## src/rtl/ps2_key_decoder.sv

```systemverilog
`timescale 1ns/1ps
// PS/2 set-2 scan-code decoder: make/break/E0 sequences -> held key, ASCII, press count.
// Outputs update one cycle after a byte is consumed; pops at most one byte every 2 cycles.
module ps2_key_decoder #(
  parameter int CNT_W = 8
) (
  input  logic             clk,
  input  logic             clrn,
  input  logic             ready,
  input  logic             overflow,
  input  logic [7:0]       data,
  output logic             nextdata_n,
  output logic [7:0]       key_code,
  output logic             key_ext,
  output logic [7:0]       key_ascii,
  output logic             key_valid,
  output logic             key_event,
  output logic [CNT_W-1:0] key_count,
  output logic             ovf_sticky
);

  localparam logic [7:0] CODE_EXT = 8'hE0;
  localparam logic [7:0] CODE_BRK = 8'hF0;

  typedef enum logic [1:0] {IDLE, EXT, BRK, EXT_BRK} state_t;

  state_t state, state_nxt;
  logic   take;
  logic   do_make, do_brk, code_ext;
  logic   same_key, new_press, release_key;

  // ready is only looked at while the previous pop strobe has been retired
  assign take = ready & nextdata_n;

  function automatic logic [7:0] set2_ascii(input logic [7:0] c);
    logic [7:0] a;
    a = 8'h00;
    case (c)
      8'h1C: a = 8'h61; 8'h32: a = 8'h62; 8'h21: a = 8'h63; 8'h23: a = 8'h64;
      8'h24: a = 8'h65; 8'h2B: a = 8'h66; 8'h34: a = 8'h67; 8'h33: a = 8'h68;
      8'h43: a = 8'h69; 8'h3B: a = 8'h6A; 8'h42: a = 8'h6B; 8'h4B: a = 8'h6C;
      8'h3A: a = 8'h6D; 8'h31: a = 8'h6E; 8'h44: a = 8'h6F; 8'h4D: a = 8'h70;
      8'h15: a = 8'h71; 8'h2D: a = 8'h72; 8'h1B: a = 8'h73; 8'h2C: a = 8'h74;
      8'h3C: a = 8'h75; 8'h2A: a = 8'h76; 8'h1D: a = 8'h77; 8'h22: a = 8'h78;
      8'h35: a = 8'h79; 8'h1A: a = 8'h7A;
      8'h45: a = 8'h30; 8'h16: a = 8'h31; 8'h1E: a = 8'h32; 8'h26: a = 8'h33;
      8'h25: a = 8'h34; 8'h2E: a = 8'h35; 8'h36: a = 8'h36; 8'h3D: a = 8'h37;
      8'h3E: a = 8'h38; 8'h46: a = 8'h39;
      8'h29: a = 8'h20; 8'h5A: a = 8'h0D;
      default: a = 8'h00;
    endcase
    return a;
  endfunction

  always_ff @(posedge clk or negedge clrn) begin
    if (!clrn) state <= IDLE;
    else       state <= state_nxt;
  end

  always_comb begin
    state_nxt   = state;
    do_make     = 1'b0;
    do_brk      = 1'b0;
    code_ext    = 1'b0;
    same_key    = 1'b0;
    new_press   = 1'b0;
    release_key = 1'b0;
    if (take) begin
      case (state)
        IDLE: begin
          if (data == CODE_EXT)      state_nxt = EXT;
          else if (data == CODE_BRK) state_nxt = BRK;
          else                       do_make   = 1'b1;
        end
        EXT: begin
          if (data == CODE_BRK) state_nxt = EXT_BRK;
          else if (data != CODE_EXT) begin
            do_make   = 1'b1;
            code_ext  = 1'b1;
            state_nxt = IDLE;
          end
        end
        BRK: begin
          do_brk    = 1'b1;
          state_nxt = IDLE;
        end
        EXT_BRK: begin
          do_brk    = 1'b1;
          code_ext  = 1'b1;
          state_nxt = IDLE;
        end
        default: state_nxt = IDLE;
      endcase
    end
    // a make of the already-held key is typematic repeat
    same_key    = key_valid && (data == key_code) && (code_ext == key_ext);
    new_press   = do_make && !same_key;
    release_key = do_brk && same_key;
  end

  always_ff @(posedge clk or negedge clrn) begin
    if (!clrn) begin
      nextdata_n <= 1'b1;
      key_code   <= 8'h00;
      key_ext    <= 1'b0;
      key_ascii  <= 8'h00;
      key_valid  <= 1'b0;
      key_event  <= 1'b0;
      key_count  <= '0;
      ovf_sticky <= 1'b0;
    end else begin
      nextdata_n <= ~take;
      key_event  <= new_press;
      if (new_press) begin
        key_code  <= data;
        key_ext   <= code_ext;
        key_ascii <= code_ext ? 8'h00 : set2_ascii(data);
        key_valid <= 1'b1;
        key_count <= key_count + 1'b1;
      end else if (release_key) begin
        key_valid <= 1'b0;
      end
      if (overflow) ovf_sticky <= 1'b1;
    end
  end

endmodule

```

## config.mk

```make
export PLATFORM = ihp-sg13g2
export DESIGN_NAME = ps2_key_decoder
export DESIGN_NICKNAME = d
export VERILOG_FILES = /design/src/rtl/ps2_key_decoder.sv
export SDC_FILE = /design/constraint.sdc
export NUM_CORES = 1
export LEC_CHECK = 0
export BUFFER_PORTS_ARGS = -buffer_cell sg13g2_buf_2
export CORE_AREA = 35 35 157 130
export DETAILED_ROUTE_END_ITERATION = 6
export DIE_AREA = 0 0 192 165
export HOLD_SLACK_MARGIN = 0.08
export SYNTH_ARGS = -nofsm -noshare
export SYNTH_HDL_FRONTEND = slang
export SYNTH_SLANG_ARGS = --single-unit
```

## constraint.sdc

```tcl
create_clock -name clk -period 1.5 [get_ports clk]
set_input_delay 0.15 -clock clk [delete_from_list [all_inputs] [get_ports clk]]
set_output_delay 0.15 -clock clk [all_outputs]
set_load 0.01 [all_outputs]
```

==> results of run 1 <==
[final cells by class]
| type | count | area, sq um | area share |
|---|---|---|---|
| multi-input cells | 173 | 1880 | 0.449 |
| clock inverters | 2 | 10.9 | 0.00259 |
| inverters | 10 | 56.2 | 0.0134 |
| repair buffers | 73 | 639 | 0.152 |
| tie cells | 1 | 7.26 | 0.00173 |
| clock buffers | 9 | 131 | 0.0311 |
| flip-flops and latches | 30 | 1470 | 0.350 |
[critical path, delay by kind of cell (launching register included)]
kind,cells,cell delay [ns]
flops,1,0.21
mux,1,0.15
buf+inv,1,0.12
simple gates,4,0.64
xor+xnor,1,0.11
[state kept, by name, summed over array words and instances, names as in the netlist]
signal / count
nextdata_n: 1
key_count: 8
key_code: 8
key_valid: 1
key_event: 1
key_ext: 1
ovf_sticky: 1
state: 2
key_ascii: 7
[power groups by stage]
stage | registers (W) | logic (W) | clock network, W
finish | 0.00132 | 0.000431 | 0.000410
global route | 0.00133 | 0.000484 | 0.000448
CTS | 0.00132 | 0.000448 | 0.000418
detailed placement | 0.00133 | 0.000446 | 0
global placement | 0.00133 | 0.000442 | 0
floorplan | 0.00135 | 0.000239 | 0
[kinds of logic after synthesis]
| group | synth area share |
|---|---|
| AND/OR/NAND/NOR | 0.243 |
| XOR/XNOR | 0.0670 |
| AO/OA/AOI/OAI | 0.123 |
| buffers and inverters | 0.0872 |
| other | 0.00197 |
| multiplexers | 0.0789 |
| flip-flops | 0.399 |
[final timing paths]
kind,start,end,slack [ns],cells past startpoint
max,key_code[2]$_DFFE_PN0P_,key_ascii[4]$_DFFE_PN0P_,0.16,7
max in group asynchronous,clrn,key_code[0]$_DFFE_PN0P_,1.04,2
min in group asynchronous,clrn,key_count[2]$_DFFE_PN0P_,0.17,1
min,overflow,ovf_sticky$_DFFE_PN0P_,0.11,2
max reg2reg,key_code[2]$_DFFE_PN0P_,key_ascii[4]$_DFFE_PN0P_,0.16,7
min reg2reg,key_count[7]$_DFFE_PN0P_,key_count[7]$_DFFE_PN0P_,0.28,1
[per-layer routing]
layer | up-vias | track usage | share of wire
Metal3 | 26 | 0.0634 | 0.51
Metal5 | - | 0 | 0
Metal2 | 837 | 0.0752 | 0.48
Metal4 | 0 | 0 | 0.012
Metal1 | 956 | - | -
[per-stage QoR]
step	hold slack, ns	power [W]	std cells	setup slack, ns
2_1_floorplan	0.247	0.00158	232	0.206
3_3_place_gp	0.268	0.00177	287	0.0932
3_5_place_dp	0.270	0.00178	287	0.0790
4_1_cts	0.0999	0.00219	298	0.132
5_1_grt	0.0925	0.00227	298	0.0595
6_report	0.107	0.00216	298	0.157
[placed cells by master, fill, tap and decap left out]
cell and n:
buf_2 42, dfrbpq_1 30, buf_1 29, o21ai_1 17, nor2_1 16, mux2_1 16
nor2b_1 15, nand3_1 13, inv_1 11, and2_1 10, xnor2_1 10, a21oi_1 10
nand2b_1 9, buf_4 9, a22oi_1 8, nand2_1 7, xor2_1 7, nor3_1 6
a21o_1 5, nand4_1 4, a221oi_1 4, and4_1 3, nor4_1 3, or2_1 3
nand3b_1 2, and3_1 2, buf_8 2, inv_2 1, nor4_2 1, nand2_2 1
or4_1 1, tielo 1
==> metrics.cfg, run 1 <==
[outcome]
outcome = finished, final reports clean

[sta]
period_minus_slack_ns = 1.34
maxClockFrequency_mhz = 745
hold_viol_final = 0
worstMarginPinSlew_ns = 0.251
finClkSkew_ns = 0.00423
drv_slew = 0
fin_crit_sh = 0.895
rsz0062_at_grt = false
drv_fanout = 0
setup_viol = 0
fin_tns_setup_ns = 0
relSlewSlack = 0.900

[power]
switching_power_w = 0.000472
intPower_w = 0.00169
swShare = 0.218
power_frac_seq = 0.611
clockPowerShare = 0.190
peakVddDrop_v = 0.00632
comb_power_share = 0.199
cellPowerDensity_nw_per_um2 = 515
leakage_nw = 446

[job]
maxCapViolations = 0

[placed_design]
place_hpwl_um = 6650
io_buffers = 39
gp_congestion = 0.491
place_area_sq_um = 4060

[yosys]
yosys_warnings = 1
synth_common_cells = 30 x dfrbpq_1, 17 x o21ai_1, 16 x mux2_1, 16 x nor2_1, 15 x nor2b_1
syn-instance-count = 232
synthTopCellsByArea = dfrbpq_1 40%, mux2_1 7.9%, o21ai_1 4.2%, xnor2_1 3.9%, nor2b_1 3.7%
synth_ff_type = dfrbpq_1
syn_nets = 244
yosys_register_bits = 30
syn_area_sq_um = 3680
synth_largest_area_cell = dfrbpq_1
syn_area_per_cell_sq_um = 15.9
synth.distinct_cells = 33
synth_seq_area_share = 0.399
yosysMostFrequentCell = dfrbpq_1
synth_top_area_frac = 0.399

[critical_path]
end_kind = flip-flop
critPathMaxFanout = 8
start_kind = flip-flop
critPathKind = flip-flop to flip-flop
slowest_delay_ns = 0.21
required_ns = 1.60
slowest_stage = dfrbpq_1
crit_chain = xor2_1, nor4_1, and4_1, nand3b_1, nand2_2, buf_8, mux2_1
cp.arrival_ns = 1.44

[die]
core-area_sq_um = 11100
rows = 24
taps = 0
fp.dieW_um = 192
start_util = 0.333
die_y_um = 165
io_pins = 41
dieArea_sq_um = 31700

[global_routing]
grt_start_max_net_pins = 9
grt_usage = 0.0344
grt_pass1_vias = 1933
grt-ovfl-total = 0
antenna_found_initial = 0
grt_pass1_wl_um = 12400

[cts]
numCtsBuffers = 9
cts_setup_buffers = 0
hold_buffers = 0
cts_root_buf = buf_4
cts_tree = built
clock_latency_ns = 0.21
cts.clk_slew.worst_paths_ns = 0.04
cts_max_path_buffers = 2
htree_levels = 3
cts_resized = 0
clock-sinks = 30

[route]
routed-wl-metal4_um = 95
first_iter_violations = 60
first_pass_iters = 4
wire_per_inst_um = 27.1
wl_um = 8070
viasPerCell = 6.10
drcViolationCount = 0
ant_nets = 0
dr_wl_metal3_um = 4110
vias = 1819
wl_metal2_um = 3870

[finish]
fillers = 737
post-route-cell-area_sq_um = 4200
area_growth_pct = 14.0
post-route-util = 0.379
insertedDiodeCount = 0
fin_nets = 310
layout-drive-gt1-share = 0.188

[worst_hold_path]
hold_path.class = input pin to flip-flop

Power figures use the tool's default switching activity.
==> inputs of run 2 (changes only) <==
- CORE_AREA: 35 35 157 130 -> 25 25 147 120
- DIE_AREA: 0 0 192 165 -> 0 0 172 145
- clock period: 1.5 -> 1.4 ns (I/O delays scaled with it)
==> run 2 against run 1 <==
  * Register-to-register slack worse by 0.04 ns
  * Count of clock-buffer cells in the layout stayed put
  * Die area fell by 21%
  * Clock power is 6.3% higher
  * Clock skew is 0.0012 ns higher
  * Global-route usage is 1.1 points higher
  * First-iteration DRC count rose to 2.8 times the previous value
  * Power up 7.8%
  * Critical endpoint is now key_ascii[1]$_DFFE_PN0P_
  * Highest routed layer unchanged
==> metrics.cfg, run 2 (synthesis gave the netlist of run 1 again) <==
[die]
io_pins = 41
start_util = 0.334
fp.dieW_um = 172
die_y_um = 145
taps = 0
core-area_sq_um = 11000
dieArea_sq_um = 24900
rows = 24

[finish]
top_regs = key_code: 8 flops, key_count: 8 flops, key_ascii: 7 flops
mostFrequentLayoutCells = 44 x buf_1, 42 x buf_2, 30 x dfrbpq_1
post-route-cell-area_sq_um = 4330
fillers = 698
insertedDiodeCount = 0
area_growth_pct = 17.7
post-route-util = 0.393
fin_nets = 326
final_common_cell = buf_1
layout-drive-gt1-share = 0.182

[sta]
drv_fanout = 0
rsz0062_at_grt = false
finClkSkew_ns = 0.00547
hold_viol_final = 0
drv_slew = 0
period_minus_slack_ns = 1.28
fin_crit_sh = 0.913
setup_viol = 0
maxClockFrequency_mhz = 782
relSlewSlack = 0.903
worstMarginPinSlew_ns = 0.243
worst_slack_ns = 0.121

[route]
wl_um = 8150
viasPerCell = 5.98
first_iter_violations = 167
wire_per_inst_um = 26.0
first_pass_iters = 4
drcViolationCount = 0
ant_nets = 0
vias = 1879

[placed_design]
gp_congestion = 0.473
place_area_sq_um = 4160
io_buffers = 39
place_hpwl_um = 6640
pre_cts_slack_ns = -0.00425

[global_routing]
grt_pass1_wl_um = 12800
grt-ovfl-total = 0
grt_usage = 0.0455
grt_pass1_vias = 2018
grt_start_max_net_pins = 9
antenna_found_initial = 0

[critical_path]
reg2reg_slack_ns = 0.12
critPathMaxFanout = 8
critPathKind = flip-flop to flip-flop
start_kind = flip-flop
required_ns = 1.50
end_kind = flip-flop
cp.arrival_ns = 1.38

[cts]
cts_max_path_buffers = 2
numCtsBuffers = 9
clock-sinks = 30
clock_latency_ns = 0.22
cts_tree = built
cts.clk_slew.worst_paths_ns = 0.04
cts_root_buf = buf_4
cts_setup_buffers = 0
htree_levels = 3

[outcome]
outcome = finished, final reports clean

[power]
clockPowerShare = 0.187
leakage_nw = 440
power_frac_seq = 0.608
intPower_w = 0.00182
comb_power_share = 0.205
switching_power_w = 0.000512
peakVddDrop_v = 0.00462
cellPowerDensity_nw_per_um2 = 538
swShare = 0.220

[job]
maxCapViolations = 0

[worst_hold_path]
hold_path.class = input pin to flip-flop

-- run 2: changes by cell type in the layout (fill, tap and decap cells not counted) --
cell	before	now
dlygate4sd3_1	0	1
nor4_2	1	2
nor4_1	3	2
buf_1	29	44
-- run 2: path summary, 6_finish.rpt --
path / startpoint / depth (start not counted) / end
setup reg to reg: key_code[2]$_DFFE_PN0P_ / 7 / key_ascii[1]$_DFFE_PN0P_
setup / recovery: key_code[2]$_DFFE_PN0P_ / 7 / key_ascii[1]$_DFFE_PN0P_
hold / removal: data[7] / 2 / key_code[7]$_DFFE_PN0P_
hold reg to reg: key_count[6]$_DFFE_PN0P_ / 1 / key_count[6]$_DFFE_PN0P_
min in group asynchronous: clrn / 1 / key_code[6]$_DFFE_PN0P_
max in group asynchronous: clrn / 2 / ovf_sticky$_DFFE_PN0P_
-- run 2: power by group through the flow --
stage	Clock [W]	Sequential, W	Combinational [W]
finish	0.000436	0.00142	0.000477
global placement	0	0.00143	0.000477
global route	0.000494	0.00143	0.000530
CTS	0.000450	0.00142	0.000483
detailed placement	0	0.00143	0.000481
floorplan	0	0.00144	0.000257
-- run 2: timing repair --
action | in CTS | in global routing
resized for setup | 0 | 1
hold buffers | 0 | 1
hold endpoints to repair | 0 | 1
endpoints found under the setup margin | 0 | 14
-- run 2: layer usage --
layer | wire length [um] | track usage | vias to the layer above | share of wire
Metal2 | 3910 | 0.103 | 849 | 0.48
Metal4 | 177 | 0 | 0 | 0.022
Metal3 | 4070 | 0.0803 | 37 | 0.50
Metal1 | - | - | 993 | -
Metal5 | 0 | 0 | - | 0
-- run 2: layout make-up --
type                       count  area (sq um)  share of cell area
multi-input combinational    173          1890               0.437
sequential                    30          1470               0.339
timing repair buffer          89           764               0.176
clock buffer                   9           131              0.0302
inverter                      10          56.2              0.0130
clock inverter                 2          10.9             0.00251
tie                            1          7.26             0.00168
-- run 2: per-stage QoR --
step	setup TNS, ns	total power (W)	std cells	hold WS, ns
6_report	0	0.00233	314	0.152
5_1_grt	0	0.00246	314	0.134
4_1_cts	0	0.00235	313	0.0846
3_5_place_dp	-0.00499	0.00191	302	0.276
3_3_place_gp	0	0.00191	301	0.271
2_1_floorplan	0	0.00170	232	0.237
-- run 2: worst max-delay path: stages, from the launching register on --
cell,delay [ns]
dfrbpq_1,0.20
xor2_1,0.11
nor4_2,0.16
and4_1,0.19
nand3b_1,0.13
nand2_2,0.11
buf_8,0.11
mux2_1,0.15
==> inputs of run 3 (changes only) <==
- CORE_AREA: 25 25 147 120 -> 25 25 137 113
- DIE_AREA: 0 0 172 145 -> 0 0 162 138
==> run 3 against run 2 <==
  * Clock power about the same
  * Maximum frequency decreased by 0.68%
  * Cell count fell by 2.9%
  * First-iteration DRC count rose by 35%
  * Global-route usage up 0.51 points
  * Combinational power down 1%
  * Utilization grew 6.9 points
  * Routed wire length down 3.1%
  * Critical endpoint is now key_code[4]$_DFFE_PN0P_
==> metrics.cfg, run 3 (synthesis gave the netlist of run 1 again) <==
[outcome]
outcome = finished, final reports clean

[critical_path]
critPathKind = flip-flop to flip-flop
slowest_stage = dfrbpq_1
cp.arrival_ns = 1.39
start_kind = flip-flop
crit_chain = xor2_1, nor4_2, and4_1, nand3b_1, nand2_2, buf_1, mux2_1
end_kind = flip-flop
critPathMaxFanout = 3
slowest_delay_ns = 0.20
required_ns = 1.50

[cts]
cts_max_path_buffers = 2
cts_root_buf = buf_4
cts.clk_slew.worst_paths_ns = 0.04
cts_tree = built
cts_setup_buffers = 0
numCtsBuffers = 9
clock-sinks = 30
clock_latency_ns = 0.22
htree_levels = 3

[route]
first_iter_violations = 225
viasPerCell = 6.03
dr_wl_metal3_um = 4120
ant_nets = 0
wl_um = 7900
routed-wl-metal4_um = 145
wire_per_inst_um = 25.9
wl_metal2_um = 3640
first_pass_iters = 4
drcViolationCount = 0
vias = 1838

[sta]
drv_fanout = 0
worstMarginPinSlew_ns = 0.251
setup_viol = 0
maxClockFrequency_mhz = 777
drv_slew = 0
fin_crit_sh = 0.920
hold_viol_final = 0
finClkSkew_ns = 0.00313
relSlewSlack = 0.900
period_minus_slack_ns = 1.29
rsz0062_at_grt = false
fin_tns_setup_ns = 0

[die]
start_util = 0.398
fp.dieW_um = 162
io_pins = 41
rows = 22
taps = 0
dieArea_sq_um = 22400
die_y_um = 138
core-area_sq_um = 9260

[finish]
mostFrequentLayoutCells = 46 x buf_2, 30 x dfrbpq_1, 30 x buf_1
fillers = 589
layout-drive-gt1-share = 0.203
insertedDiodeCount = 0
fin_nets = 317
stdcell_count = 305
multiInputGateArea_sq_um = 1890
post-route-cell-area_sq_um = 4280
area_growth_pct = 16.3
regArea_sq_um = 1470
final_common_cell = buf_2
top_regs = key_code: 8 flops, key_count: 8 flops, key_ascii: 7 flops

[global_routing]
use_metal4 = 0
grt_pass1_wl_um = 12700
top_usage_layer = Metal2
grt-ovfl-total = 0
grt_use_metal3 = 0.0925
antenna_found_initial = 0
grt_start_max_net_pins = 9
use_metal2 = 0.111
grt_pass1_vias = 1998
grt_usage = 0.0505

[placed_design]
gp_congestion = 0.504
place_hpwl_um = 6560
place_area_sq_um = 4110
placed_cells = 293
io_buffers = 39

[power]
peakVddDrop_v = 0.00369
leakage_nw = 328
cellPowerDensity_nw_per_um2 = 542

[worst_hold_path]
hold_path.class = input pin to flip-flop

[job]
maxCapViolations = 0

-- run 3: final timing paths --
check                           depth (start not counted)                startpoint  slack [ns]                        to
worst max register to register                          7   key_code[0]$_DFFE_PN0P_        0.11   key_code[4]$_DFFE_PN0P_
worst max-delay path                                    7   key_code[0]$_DFFE_PN0P_        0.11   key_code[4]$_DFFE_PN0P_
worst min register to register                          1  key_count[7]$_DFFE_PN0P_        0.28  key_count[7]$_DFFE_PN0P_
max in group asynchronous                               2                      clrn        0.95   key_code[0]$_DFFE_PN0P_
min in group asynchronous                               1                      clrn        0.16      state[0]$_DFFE_PN0P_
worst min-delay path                                    2                   data[1]        0.15   key_code[1]$_DFFE_PN0P_
-- run 3: metal layers --
| metal | share of wire | up-vias |
|---|---|---|
| Metal1 | - | 974 |
| Metal2 | 0.46 | 834 |
| Metal3 | 0.52 | 30 |
| Metal4 | 0.018 | 0 |
| Metal5 | 0 | - |
-- run 3: where the power goes --
group / switching, W / internal [W] / total, W
logic: 0.000231 / 0.000240 / 0.000471
registers: 0.0000801 / 0.00134 / 0.00142
clock network: 0.000195 / 0.000238 / 0.000433
-- run 3: final cells by class --
class	count	area share
clock buffer	9	0.0305
clock inverter	2	0.00254
inverter	10	0.0131
multi-input combinational	173	0.442
sequential	30	0.343
tie	1	0.00169
timing repair buffer	80	0.167
-- run 3: through the flow --
| step | util | power (W) | setup WS (ns) | hold slack, ns |
|---|---|---|---|---|
| 2_1_floorplan | - | 0.00170 | 0.116 | 0.237 |
| 3_3_place_gp | 0.444 | 0.00190 | -0.0195 | 0.270 |
| 3_5_place_dp | 0.444 | 0.00190 | -0.0154 | 0.272 |
| 4_1_cts | 0.459 | 0.00234 | 0.0357 | 0.0827 |
| 5_1_grt | 0.462 | 0.00244 | 0.00703 | 0.128 |
| 6_report | 0.462 | 0.00232 | 0.113 | 0.148 |
-- run 3: what timing repair did --
item | in CTS | in global routing
hold buffers | 0 | 1
resized for setup | 0 | 1
setup endpoints to repair | 0 | 19
hold endpoints to repair | 0 | 1
-- run 3: critical path, delay by kind of cell (launching register included) --
kind | cells | cell delay (ns)
flip-flops | 1 | 0.20
AND/OR/NAND/NOR | 4 | 0.60
buffers and inverters | 1 | 0.10
XOR/XNOR | 1 | 0.12
multiplexers | 1 | 0.16
